[config.mk]
export PLATFORM = asap7
export DESIGN_NAME = muldiv_unit
export DESIGN_NICKNAME = d
export VERILOG_FILES = /design/src/rtl/muldiv_unit_pkg.sv /design/src/rtl/muldiv_step.sv /design/src/rtl/muldiv_unit.sv
export SDC_FILE = /design/constraint.sdc
export NUM_CORES = 1
export LEC_CHECK = 0
export ABC_AREA = 1
export ABC_CLOCK_PERIOD_IN_PS = 1605
export BUFFER_PORTS_ARGS = -buffer_cell BUFx4_ASAP7_75t_R
export CAP_MARGIN = 20
export CORE_MARGIN = 2
export CORE_UTILIZATION = 39
export CORNER = WC
export CTS_CLUSTER_DIAMETER = 15
export DETAILED_ROUTE_END_ITERATION = 10
export SYNTH_ARGS = -nofsm -noshare
export SYNTH_HDL_FRONTEND = slang
export SYNTH_SLANG_ARGS = --single-unit
[constraint.sdc]
# times in ps, capacitances in fF
create_clock -name clk -period 1605 [get_ports clk]
set_input_delay 0 -clock clk [delete_from_list [all_inputs] [get_ports clk]]
set_output_delay 0 -clock clk [all_outputs]
set_load 2 [all_outputs]
[src/rtl/muldiv_unit_pkg.sv]
// Shared CPU definitions for the execute stage: funct codes and the
// multiply/divide controller state encoding.
package muldiv_unit_pkg;

    typedef enum logic [5:0] {
        FUNCT_MFHI  = 6'h10,
        FUNCT_MTHI  = 6'h11,
        FUNCT_MFLO  = 6'h12,
        FUNCT_MTLO  = 6'h13,
        FUNCT_MULT  = 6'h18,
        FUNCT_MULTU = 6'h19,
        FUNCT_DIV   = 6'h1A,
        FUNCT_DIVU  = 6'h1B,
        FUNCT_ADD   = 6'h20,
        FUNCT_ADDU  = 6'h21,
        FUNCT_SUB   = 6'h22,
        FUNCT_SUBU  = 6'h23
    } funct_t;

    typedef enum logic [1:0] {
        IDLE,
        RUN,
        FIX
    } muldiv_state_t;

    localparam int unsigned MD_STEPS = 32;

    function automatic logic is_muldiv(input funct_t f);
        return (f == FUNCT_MULT) || (f == FUNCT_MULTU) ||
               (f == FUNCT_DIV)  || (f == FUNCT_DIVU);
    endfunction

    function automatic logic is_div_op(input funct_t f);
        return (f == FUNCT_DIV) || (f == FUNCT_DIVU);
    endfunction

    function automatic logic is_signed_op(input funct_t f);
        return (f == FUNCT_MULT) || (f == FUNCT_DIV);
    endfunction

endpackage

[src/rtl/muldiv_step.sv]
// One iteration of shift-add multiply or restoring divide, built around a
// single shared 33-bit adder/subtractor.
module muldiv_step
    import muldiv_unit_pkg::*;
(
    input  logic [31:0] acc,
    input  logic [31:0] shreg,
    input  logic [31:0] operand,
    input  logic        is_div,
    output logic [31:0] acc_next,
    output logic [31:0] shreg_next
);

    logic [32:0] lhs;
    logic [32:0] rhs;
    logic [32:0] sum;
    logic [32:0] sel;

    always_comb begin
        lhs = is_div ? {acc, shreg[31]} : {1'b0, acc};
        rhs = is_div ? ~{1'b0, operand} : {1'b0, operand};
        sum = lhs + rhs + {32'd0, is_div};
        sel = '0;
        if (is_div) begin
            // sum[32] is the borrow: set means the trial subtract went negative
            acc_next   = sum[32] ? lhs[31:0] : sum[31:0];
            shreg_next = {shreg[30:0], ~sum[32]};
        end else begin
            sel        = shreg[0] ? sum : lhs;
            acc_next   = sel[32:1];
            shreg_next = {sel[0], shreg[31:1]};
        end
    end

endmodule

[src/rtl/muldiv_unit.sv]
// Multi-cycle MULT/MULTU/DIV/DIVU sequencer owning the HI/LO registers;
// operates on magnitudes and applies sign fix-ups in a final cycle.
module muldiv_unit
    import muldiv_unit_pkg::*;
(
    input  logic        clk,
    input  logic        rst_n,
    input  logic        start,
    input  funct_t      fncode,
    input  logic [31:0] a,
    input  logic [31:0] b,
    output logic        busy,
    output logic        done,
    output logic [31:0] hi,
    output logic [31:0] lo
);

    muldiv_state_t state, state_next;
    logic [5:0]  count;
    logic [31:0] acc, shreg, operand;
    logic [31:0] acc_step, shreg_step;
    logic        is_div, neg_q, neg_r;
    logic        accept, sgn;
    logic [31:0] mag_a, mag_b;
    logic [63:0] prod_fix;
    logic [31:0] quot_fix, rem_fix;

    muldiv_step u_step (
        .acc        (acc),
        .shreg      (shreg),
        .operand    (operand),
        .is_div     (is_div),
        .acc_next   (acc_step),
        .shreg_next (shreg_step)
    );

    always_comb begin
        state_next = state;
        accept     = 1'b0;
        case (state)
            IDLE: if (start && is_muldiv(fncode)) begin
                accept     = 1'b1;
                state_next = RUN;
            end
            RUN:  if (count == 6'(MD_STEPS - 1)) state_next = FIX;
            FIX:  state_next = IDLE;
            default: state_next = IDLE;
        endcase
    end

    always_comb begin
        sgn      = is_signed_op(fncode);
        mag_a    = (sgn && a[31]) ? -a : a;
        mag_b    = (sgn && b[31]) ? -b : b;
        prod_fix = neg_q ? -{acc, shreg} : {acc, shreg};
        quot_fix = neg_q ? -shreg : shreg;
        rem_fix  = neg_r ? -acc : acc;
    end

    assign busy = (state != IDLE);

    always_ff @(posedge clk or negedge rst_n) begin
        if (!rst_n) begin
            state   <= IDLE;
            count   <= '0;
            acc     <= '0;
            shreg   <= '0;
            operand <= '0;
            is_div  <= 1'b0;
            neg_q   <= 1'b0;
            neg_r   <= 1'b0;
            hi      <= '0;
            lo      <= '0;
            done    <= 1'b0;
        end else begin
            state <= state_next;
            done  <= (state == FIX);
            if (accept) begin
                count   <= '0;
                acc     <= '0;
                is_div  <= is_div_op(fncode);
                shreg   <= is_div_op(fncode) ? mag_a : mag_b;
                operand <= is_div_op(fncode) ? mag_b : mag_a;
                // A zero divisor keeps the all-ones quotient unnegated
                neg_q   <= sgn && (a[31] ^ b[31]) && !(is_div_op(fncode) && (b == '0));
                neg_r   <= sgn && a[31];
            end else if (state == IDLE && start && fncode == FUNCT_MTHI) begin
                hi <= a;
            end else if (state == IDLE && start && fncode == FUNCT_MTLO) begin
                lo <= a;
            end else if (state == RUN) begin
                acc   <= acc_step;
                shreg <= shreg_step;
                count <= count + 6'd1;
            end else if (state == FIX) begin
                if (is_div) begin
                    hi <= rem_fix;
                    lo <= quot_fix;
                end else begin
                    {hi, lo} <= prod_fix;
                end
            end
        end
    end

endmodule

Word level (Yosys, flattened, before mapping)
Index checks and enable logic that the tools add are counted.

storage, ports and cells
  register bits = 172
  input port bits = 73
  output and inout bits = 66
  word-level logic and storage cells = 104

cells by class
  $add $sub $neg = 8
  eq/ne operators = 16
  muxes and demuxes = 39
  bitwise gates (word level) = 5
  reduce and logical (&&, ||, !) cells = 25

operator list
  cell                 number
  $mux 32              26
  $neg 32->32          4
  $mux 33              3
  $mux 64              1
  $neg 64->64          1
  $eq 6x5->1 const B   7
  $add 33x1->33        1
  $add 33x33->33       1
  $not 32->33          1
  $logic_not 32->1     1
  $mux 6               4
  $ne 2x2->1 const B   7
  $logic_and 1x1->1    9
  $reduce_and 4->1     2
  $reduce_bool 2->1    4
  $add 6x1->6 const B  1
  $logic_or 1x1->1     5
  $mux 2               2
  $pmux 2 s2           1
  $not 1->1            3
  $reduce_and 3->1     1
  $eq 2x1->1 const B   1
  $eq 2x2->1 const B   1
  $logic_not 2->1      1
  4 further kinds      5

Longest topological paths before layout
Gate-level depths: netlist of run 1.

  depth after elaboration = 10
  gate-level depth with buffers = 20
  mapped depth without buffers = 17

Hierarchy
Synthesis of run 1 repeated with hierarchy kept, for this count alone.

second synthesis, totals
  cells, all modules = 2601
  area, all modules = 300.144 µm²

by module, submodules not included
  module       times used  cells each  area each (µm²)  seq. area each (µm²)
  muldiv_unit  1           1749        213.932          65.202
  muldiv_step  1           852         86.212           0.000

Least setup slack after synthesis of run 1
No wires, ideal clock.

  path type = register to register
  from = register is_div
  to = register acc[1]
  library setup time = 39.2 ps
  arrival = 740.9 ps
  data required time = 1565.8 ps
  setup slack = 824.9 ps
  cell stages (with the launch flop) = 21
  path buffers = 5
  clock period less this slack = 780.1 ps
  cells stage by stage = DFFASRHQNx1 BUFx12f BUFx12f BUFx12f BUFx2 AND2x2 NOR2x1 FAx1 INVx1 OAI21x1 AOI21x1 NAND2x2 AOI21x1 NOR2x2 NOR2x1 OAI21x1 AND2x4 BUFx12f NAND2x2 AOI21x1 OAI21x1

between the ends
  longest elaborated chain between the ends = 9
  elaborated cells on any way between the ends = 11
  classes of those cells = add/sub: 2; mux: 9

ends and longest elaborated chain
  what                                RTL line                              text
  from (decl)                         muldiv_unit.sv:22                     logic is_div, neg_q, neg_r;
  from (signal assigned)              muldiv_unit.sv:81                     is_div <= is_div_op(fncode);
  $mux 33, on equally long branches   muldiv_step.sv:20, muldiv_step.sv:21
  $add 33x33->33                      muldiv_step.sv:22                     sum = lhs + rhs + {32'd0, is_div};
  $add 33x1->33                       muldiv_step.sv:22
  $mux 33 or $mux 32 (tied branches)  muldiv_step.sv:29, muldiv_step.sv:26
  $mux 32 *                           muldiv_step.sv:24                     if (is_div) begin
  $mux 32 *                           muldiv_unit.sv:91                     end else if (state == RUN) begin
  $mux 32 *                           muldiv_unit.sv:89                     end else if (state == IDLE && start && fncode == FUNCT_MTLO) begin
  $mux 32 *                           muldiv_unit.sv:87                     end else if (state == IDLE && start && fncode == FUNCT_MTHI) begin
  $mux 32 *                           muldiv_unit.sv:78                     if (accept) begin
  to (signal assigned)                muldiv_unit.sv:92                     acc <= acc_step;
  to (decl)                           muldiv_unit.sv:20                     logic [31:0] acc, shreg, operand;

Mark *: on every way between the ends. The rest lies on a longest branch, timed or not. The select of a mux whose other input is x is not followed.
A chain may end at the register's enable or synchronous reset.

Worst setup path after layout of run 1
  from = register is_div
  to = register acc[31]

Same word-level chain as after synthesis.

==> metrics.txt, run 1 <==
outcome completed; Worst-Skew Late Latency 121 ps; hold_buf cts 162; RSZ-0062 raised after global routing no; grt ovf 0; Die X 30.56 um; Final Hold Viols 0; Die Y 30.56 um; most common cell after layout, fill and taps aside INVx1; first-pass GRT wire length 12470 um; M3 wire length 4423 um; Setup crit end kind register; Tcrit/Tclk final 63.34%; iteration-0 DRC count of the detailed router 419; Primary FF master, synth DFFASRHQNx1; Worst R2R Path Depth 16; Synth warnings 1; P_sw 0.0006727 W; top layer in use M6; Worst slew margin 13.05%; Critical R2R Launch is_div; TritonCTS buffer count 17; Power Internal 0.0006497 W; post-synthesis sequential area ratio 23.70%; clock power share 8.4%; Max Clk Rate 983.7 MHz; core outline area 693.0 um^2; Layout area overhead 14.21%; Critical Path End acc[31]; nets@finish 2758; Setup-failing EPs final 0; min-delay worst type input port to register; crit path buf inv count 3; Initial Util 39.69%; wire length per cell 2.974 um; Post-Syn Area per Cell 0.1203 um^2; clk buf depth 2; Cells after DPL 2746; kind of critical path register to register; CP max FO 52; Crit path max-delay family simple AND/OR/NAND/NOR gates; Placement Cell Area 295.3 um^2; Die Area 933.8 um^2; #FFs+latches synth 172; Yosys cell types 42; hold_sp a[9]; Vias 22530; Combinational Power Share 75.4%; WL M2 2916 um; M4 wire length 1060 um; Final HPWL DP 6697 um; number of top-level pins 139; final instance area 314.2 um^2; via/cell ratio 7.663; R2R Path End acc[31]; Final Slew Violations 0; Post-Route Setup TNS 0 ps; commonest cells after routing, fill and taps aside 371 x INVx1, 223 x NAND2x1, 190 x OAI21x1; MaxCap Viol Count 0; Final Instance Count excl. Fillers 2940; r2r setup slk 588 ps; CP max stage cell BUFx2; H-tree depth 4; clk sinks 172; GRT Total Usage 10.99%; Port Buffers 138; Crit. Startpoint is_div; DRT antenna net count 0; fill cell count 3643; P per Cell Area 4219 nW/um^2; drt drc 0; startpoint types register; Antenna Cells 0; Seq pwr share 16.2%; sw frac 50.75%; Crit path depth 16; Leak 3138 nW; Post-Syn Instances 2286; maximum VDD drop 2.538 mV; vias in the first global route 19960; Async SR Flop Fraction 100.0%; slew of the pin with the lowest slew margin 278.2 ps; synthesized cell area 275.1 um^2; post-CTS setup buffer count 0; DRT Wirelength 8743 um; CTS root buf BUFx8; gpl congestion 0.6090; Final min period 1017 ps; WP data required 1709 ps; fraction of layout cells with a size suffix above 1 27.70%; Reg clk slew, reported paths 21 ps; largest net degree at the start of global routing 83; crit-path max cell delay 145 ps; Pre-antenna DRT Iters 4; Core Rows 97; Arrival @ worst endpoint 1121 ps; CTS tree done; skew final 11.30 ps; CP Cell Sequence BUFx5 -> NAND2x1 -> OAI21x1 -> XOR2x2 -> INVx1 -> NOR2x2 -> NAND2x2 -> NOR2x1 -> NAND2x1 -> NOR2x1 -> OAI21x1 -> AND2x4 -> BUFx2 -> NAND2x1 -> AOI21x1 -> OAI21x1
==> Yosys cell counts (2+ instances only) <==
cell,n,area [um^2]
OAI21x1,190,22.16
NAND2x1,223,19.51
AND3x1,91,7.961
AND4x1,24,2.449
AO21x1,129,11.28
BUFx4f,4,0.4666
AOI21x1,175,20.41
OA22x2,3,0.4374
XNOR2x2,36,5.774
NOR2x2,6,0.8748
BUFx6f,2,0.2916
AO22x1,33,4.330
AND5x1,3,0.3499
XOR2x2,167,26.78
AOI22x1,37,5.395
NOR3x1,8,1.283
AO221x1,66,9.623
NAND3x1,23,3.689
OR3x1,20,1.750
OA21x2,37,3.776
BUFx12f,10,2.624
INVx2,2,0.1166
OR5x1,4,0.4666
NOR2x1,185,16.18
OR2x2,6,0.5249
OR4x1,6,0.6124
OAI22x1,12,1.750
XNOR2x1,2,0.3499
DFFASRHQNx1,172,65.20
NAND2x2,45,6.561
BUFx2,101,7.363
INVx1,373,16.32
AND2x2,82,7.173
==> metal layers <==
layer  track usage, %  vias to the layer above
M7                  0                        -
M6             0.4876                        0
M5              2.542                        6
M4              3.714                      202
M3              23.20                     1625
M2              23.56                    12580
M1                  -                     8119
==> power groups by stage <==
stage / clock network [W] / registers [W] / logic, W
2_1_floorplan: 0 / 0.000185 / 0.000880
3_3_place_gp: 0 / 0.000216 / 0.000978
3_5_place_dp: 0 / 0.000216 / 0.000985
4_1_cts: 0.000112 / 0.000214 / 0.000998
5_1_grt: 0.000115 / 0.000217 / 0.00104
6_report: 0.000111 / 0.000215 / 0.000999
==> registers in the layout, summed over array words and instances (netlist names) <==
name / count
hi: 32
operand: 32
shreg: 32
is_div: 1
lo: 32
done: 1
state: 2
count: 6
neg_r: 1
neg_q: 1
acc: 32
==> worst min-delay path, cell delays in order <==
cell	delay (ps)
BUFx2	23
BUFx4	42
BUFx2	39
AO221x1	42
==> cell families (layout without fill, tap and decap cells) <==
family                     after synthesis  after routing  share of synthesized area (%)
and+or+nand+nor                        727            727                          25.28
AOI/OAI and AO/OA                      684            684                          28.92
buffers and inverters                  495            735                          9.986
xor gates and xnor gates               206            206                          12.03
DFF                                    172            172                          23.70
adders and majority gates                1              1                        0.07420
other                                    1            172                        0.01590
==> worst min path at each step <==
stage | endpoint | cells past startpoint
finish | lo[9] | 4
global route | hi[24] | 5
CTS | shreg[22] | 5
detailed placement | acc[31] | 1
global placement | acc[31] | 1
floorplan | acc[0] | 0
==> stage by stage <==
stage | power (W) | setup WS [ps] | utilization (%) | hold WS (ps)
after global placement | 0.001193 | 623.9 | 42.61 | 17.73
after global routing | 0.001376 | 564.4 | 45.34 | 2.577
after CTS | 0.001324 | 609.4 | 45.34 | 1.048
after floorplan | 0.001065 | 824.9 | - | -28.25
after detailed placement | 0.001200 | 613.9 | 42.61 | 16.29
final | 0.001326 | 588.4 | 45.34 | 5.637
==> final cells by class <==
cell class                 instances  area (um^2)  share of cell area (%)
sequential                       172        65.20                   20.75
tie                              172        7.523                   2.395
inverter                         376        16.56                   5.272
multi-input combinational       1618        182.4                   58.05
clock buffer                      21        5.963                   1.898
timing repair buffer             327        28.45                   9.054
clock inverter                    11        1.021                  0.3249
tap                              243        7.086                   2.255
No activity file was read; power rests on OpenSTA's default activity.
==> run 2: changes to the inputs <==
--- a/config.mk
+++ b/config.mk
@@ -5,8 +5,8 @@
 export SDC_FILE = /design/constraint.sdc
 export NUM_CORES = 1
 export LEC_CHECK = 0
-export ABC_AREA = 1
-export ABC_CLOCK_PERIOD_IN_PS = 1605
+export ABC_AREA = 0
+export ABC_CLOCK_PERIOD_IN_PS = 1030
 export BUFFER_PORTS_ARGS = -buffer_cell BUFx4_ASAP7_75t_R
 export CAP_MARGIN = 20
 export CORE_MARGIN = 2
==> constraint.sdc (replaced) <==
# times in ps, capacitances in fF
create_clock -name clk -period 1030 [get_ports clk]
set_input_delay 0 -clock clk [delete_from_list [all_inputs] [get_ports clk]]
set_output_delay 0 -clock clk [all_outputs]
set_load 2 [all_outputs]
==> metrics.txt, run 2 <==
outcome completed; most common cell after layout, fill and taps aside AO21x1; Initial Util 39.47%; r2r setup slk 89 ps; Post-Syn Area per Cell 0.1235 um^2; Post-synth top cells 255 x AO21x1, 218 x AND2x2, 172 x DFFASRHQNx1, 163 x BUFx2, 143 x INVx1; post-CTS setup buffer count 0; Final Hold Viols 0; drt drc 0; Power Internal 0.0009717 W; core outline area 648.3 um^2; skew final 11.03 ps; Die X 29.61 um; largest net degree at the start of global routing 83; Primary FF master, synth DFFASRHQNx1; Worst-Skew Late Latency 123 ps; Pre-antenna DRT Iters 4; Setup crit end kind register; CTS tree done; Final Slew Violations 0; via/cell ratio 8.363; first-pass GRT wire length 12070 um; Tcrit/Tclk final 91.33%; vias in the first global route 19080; most area-hungry cell type in the Yosys netlist DFFASRHQNx1; Reg clk slew, reported paths 22 ps; nets@finish 2524; Seq pwr share 21.6%; Worst slew margin 11.30%; Worst R2R Path Depth 14; startpoint types register; CP max FO 38; Vias 22570; synthesized cell area 255.9 um^2; grt ovf 0; TritonCTS buffer count 17; post-synthesis sequential area ratio 25.48%; clock power share 10.3%; CP Cell Sequence BUFx6f -> BUFx6f -> NOR2x1 -> AO21x1 -> XOR2x2 -> AND4x1 -> AND3x1 -> AND4x1 -> AO211x2 -> XNOR2x2 -> BUFx6f -> AND2x2 -> AO21x1 -> AO222x2; slew of the pin with the lowest slew margin 283.8 ps; Async SR Flop Fraction 100.0%; DRT Wirelength 8422 um; WP data required 1145 ps; Antenna Cells 0; Layout Utilization 45.64%; Yosys cell types 49; R2R Path End acc[1]; maximum VDD drop 2.141 mV; Leak 3222 nW; RSZ-0062 raised after global routing no; P per Cell Area 5745 nW/um^2; gpl congestion 0.6160; wire length per cell 3.120 um; worst hold path endpoint operand[23]; most common cell in the netlist AO21x1; MaxCap Viol Count 0; Setup-failing EPs final 0; number of top-level pins 139; Die Y 29.61 um; Max Clk Rate 1063 MHz; top cells by area, synth DFFASRHQNx1 25%, AO21x1 8.7%, XNOR2x2 8.6%, AND2x2 7.5%, AO221x1 5.1%; Die Area 876.9 um^2; Combinational Power Share 68.1%; Port Buffers 138; Critical R2R Launch is_div; Final HPWL DP 6131 um; CTS root buf BUFx8; P_sw 0.0007249 W; fill cell count 3305; hold_sp b[23]; kind of critical path register to register; clk sinks 172; post-synth top area share 25.48%; Arrival @ worst endpoint 1055 ps; H-tree depth 4; GRT Total Usage 11.27%; #FFs+latches synth 172; Synth warnings 1; clk buf depth 2; CP max stage cell DFFASRHQNx1; Layout area overhead 15.64%; Cells after DPL 2485; sw frac 42.64%; Final Instance Count excl. Fillers 2699; crit-path max cell delay 134 ps; Core Rows 94; CP most frequent cell BUFx6f; DRT antenna net count 0; hold_buf cts 179; Post-Route Setup TNS 0 ps; Hold Crit Depth 6; iteration-0 DRC count of the detailed router 697; fraction of layout cells with a size suffix above 1 42.63%; Final min period 940.7 ps; Post-Syn Instances 2071; min-delay worst type input port to register; commonest cells after routing, fill and taps aside 254 x AO21x1, 218 x AND2x2, 214 x BUFx2
-- run 2: final cells by class --
cell class	instances	area (um^2)	area share, %
multi-input cells	1579	171.1	57.82
flip-flops and latches	172	65.20	22.04
clock inverters	11	1.881	0.6357
clock buffers	21	5.730	1.937
repair buffers	363	31.17	10.54
tie cells	172	7.523	2.543
inverters	145	6.401	2.163
well taps	236	6.882	2.326
-- run 2: power groups by stage --
stage	combinational (W)	sequential (W)	clock [W]
after global placement	0.00112	0.000366	0
after floorplan	0.00101	0.000302	0
after detailed placement	0.00112	0.000367	0
after CTS	0.00114	0.000364	0.000177
after global routing	0.00120	0.000372	0.000183
final	0.00116	0.000368	0.000175
-- run 2: stage by stage --
stage	worst slack (ps)	hold slack, ps	cell area [um^2]	power, W
after CTS	113.1	0.3962	295.7	0.001685
after global routing	71.87	0.8819	295.9	0.001752
after floorplan	0.5720	-28.25	264.5	0.001314
after global placement	124.4	33.04	274.9	0.001482
final	89.29	7.754	295.9	0.001700
after detailed placement	115.0	33.50	274.9	0.001490
-- run 2: worst max path at each step --
stage | startpoint | end | slack (ps)
CTS | is_div | acc[1] | 113
detailed placement | is_div | acc[1] | 115
floorplan | is_div | acc[21] | 0.6
finish | is_div | acc[1] | 89
global route | is_div | acc[1] | 72
global placement | is_div | acc[1] | 124
-- run 2: logic make-up (layout without fill, tap and decap cells) --
group | after synthesis | count (layout) | share of synthesized area (%)
other | 1 | 172 | 0.01709
buffers and inverters | 319 | 540 | 7.636
XOR/XNOR | 196 | 196 | 12.29
AO/OA/AOI/OAI | 663 | 663 | 28.97
flip-flops | 172 | 172 | 25.48
AND/OR/NAND/NOR | 707 | 707 | 24.91
adder cells (fa/ha/maj) | 13 | 13 | 0.6952
-- run 2: worst max-delay path, delay by kind of cell (launching register included) --
kind                      cells  cell delay [ps]
xor gates and xnor gates      2              162
buffers and inverters         3              188
and+or+nand+nor               5              224
DFF                           1              134
AOI/OAI and AO/OA             4              188
-- run 2: per-layer routing --
layer | part of all wire, % | GRT usage [%] | up-vias | wire length (um)
M1 | - | - | 7901 | -
M3 | 47 | 22.03 | 1840 | 3979
M4 | 14 | 3.832 | 178 | 1139
M6 | 0 | 0 | 0 | 0
M5 | 2.5 | 2.390 | 2 | 211
M7 | 0 | 0 | - | 0
M2 | 37 | 26.71 | 12650 | 3091
==> run 3: changes to the inputs <==
--- a/config.mk
+++ b/config.mk
@@ -9,7 +9,6 @@
 export ABC_CLOCK_PERIOD_IN_PS = 1030
 export BUFFER_PORTS_ARGS = -buffer_cell BUFx4_ASAP7_75t_R
 export CAP_MARGIN = 20
-export CORE_MARGIN = 2
 export CORE_UTILIZATION = 39
 export CORNER = WC
 export CTS_CLUSTER_DIAMETER = 15
==> metrics.txt, run 3 (synthesized netlist as in run 2, its figures left out) <==
Pre-antenna DRT Iters 4; gpl congestion 0.6143; maximum VDD drop 2.007 mV; kind of critical path register to register; Die Y 27.61 um; clock power share 10.6%; wire length per cell 3.090 um; Core Rows 94; vias in the first global route 18910; r2r setup slk 109 ps; Initial Util 39.47%; CTS root buf BUFx8; CP max FO 69; via/cell ratio 8.392; nets@finish 2498; crit-path max cell delay 151 ps; worst hold margin 0.4174 ps; Layout area overhead 15.36%; outcome completed; first-pass GRT wire length 11770 um; iteration-0 DRC count of the detailed router 703; TritonCTS buffer count 17; min-delay worst type input port to register; CP most frequent cell AO21x1; Tcrit/Tclk final 89.41%; grt ovf 0; Reg clk slew, reported paths 24 ps; DRT Wirelength 8259 um; H-tree depth 4; core outline area 648.3 um^2; Max Clk Rate 1086 MHz; P per Cell Area 5748 nW/um^2; number of top-level pins 139; Seq pwr share 21.6%; Final min period 920.9 ps; P_sw 0.0007251 W; Die X 27.61 um; Worst slew margin 16.62%; clk sinks 172; commonest cells after routing, fill and taps aside 254 x AO21x1, 218 x AND2x2, 184 x BUFx2; Combinational Power Share 67.8%; Worst-Skew Late Latency 124 ps; Power Internal 0.0009682 W; largest net degree at the start of global routing 70; Final HPWL DP 5976 um; slew of the pin with the lowest slew margin 266.8 ps; DRT antenna net count 0; Arrival @ worst endpoint 1028 ps; hold_buf cts 161; GRT Total Usage 12.67%; Vias 22430; CP Cell Sequence BUFx6f -> NOR2x1 -> OR3x1 -> OA211x2 -> AO21x1 -> AO21x2 -> AO21x1 -> AO211x2 -> XOR2x2 -> AND2x2 -> XNOR2x2 -> AO222x2; CP max stage cell DFFASRHQNx1; sw frac 42.74%; Leak 3199 nW; most common cell after layout, fill and taps aside AO21x1; RSZ-0062 raised after global routing no; Antenna Cells 0; Setup crit end kind register; MaxCap Viol Count 0; Final Slew Violations 0; drt drc 0; fraction of layout cells with a size suffix above 1 42.02%; Die Area 762.5 um^2; WP data required 1137 ps; clk buf depth 2; startpoint types register; CTS tree done; Port Buffers 138; Final Hold Viols 0; skew final 12.57 ps; Post-Route Setup TNS 0 ps; Setup-failing EPs final 0; post-CTS setup buffer count 0
==> run 3: final cells by class <==
cell class | count | area, um^2
inverters | 145 | 6.401
clock buffers | 18 | 5.482
multi-input cells | 1579 | 171.1
clock inverters | 14 | 3.310
well taps | 236 | 6.882
repair buffers | 337 | 29.26
flip-flops and latches | 172 | 65.20
fillers | 3373 | 353.1
tie cells | 172 | 7.523
==> run 3: final timing paths <==
| kind | from | endpoint | depth (start not counted) |
|---|---|---|---|
| setup / recovery | is_div | acc[2] | 12 |
| hold / removal | fncode[1] | shreg[23] | 4 |
| setup reg to reg | is_div | acc[2] | 12 |
| hold reg to reg | operand[0] | operand[0] | 1 |
| max in group asynchronous | rst_n | hi[13] | 6 |
| min in group asynchronous | rst_n | count[5] | 6 |
==> run 3: worst max-delay path: cells and delay by family, from the launching register on <==
kind / cells / cell delay (ps)
AO/OA/AOI/OAI: 6 / 312
buffers and inverters: 1 / 101
XOR/XNOR: 2 / 164
flip-flops: 1 / 151
AND/OR/NAND/NOR: 3 / 157
==> run 3: per-stage QoR <==
stage / instance area [um^2] / utilization [%] / instances / setup slack, ps / total power [W]
2_1_floorplan: 264.5 / - / 2242 / 0.5720 / 0.001314
3_3_place_gp: 274.5 / 42.34 / 2479 / 135.8 / 0.001477
3_5_place_dp: 274.5 / 42.34 / 2479 / 130.8 / 0.001485
4_1_cts: 295.1 / 45.52 / 2672 / 123.1 / 0.001683
5_1_grt: 295.2 / 45.53 / 2673 / 90.18 / 0.001747
6_report: 295.2 / 45.53 / 2673 / 109.1 / 0.001697
==> run 3: layer usage <==
metal | share of wire [%] | up-vias | wire length [um] | global-route usage [%]
M7 | 0 | - | 0 | 0
M2 | 37 | 12490 | 3064 | 30.72
M6 | 0 | 0 | 0 | 0
M4 | 13 | 172 | 1107 | 4.216
M3 | 47 | 1918 | 3903 | 24.64
M5 | 2.2 | 0 | 184 | 2.369
M1 | - | 7849 | - | -
==> run 3: power groups by stage <==
stage	combinational (W)	clock (W)	sequential (W)
2_1_floorplan	0.00101	0	0.000302
3_3_place_gp	0.00111	0	0.000366
3_5_place_dp	0.00112	0	0.000367
4_1_cts	0.00114	0.000180	0.000363
5_1_grt	0.00119	0.000186	0.000372
6_report	0.00115	0.000180	0.000367
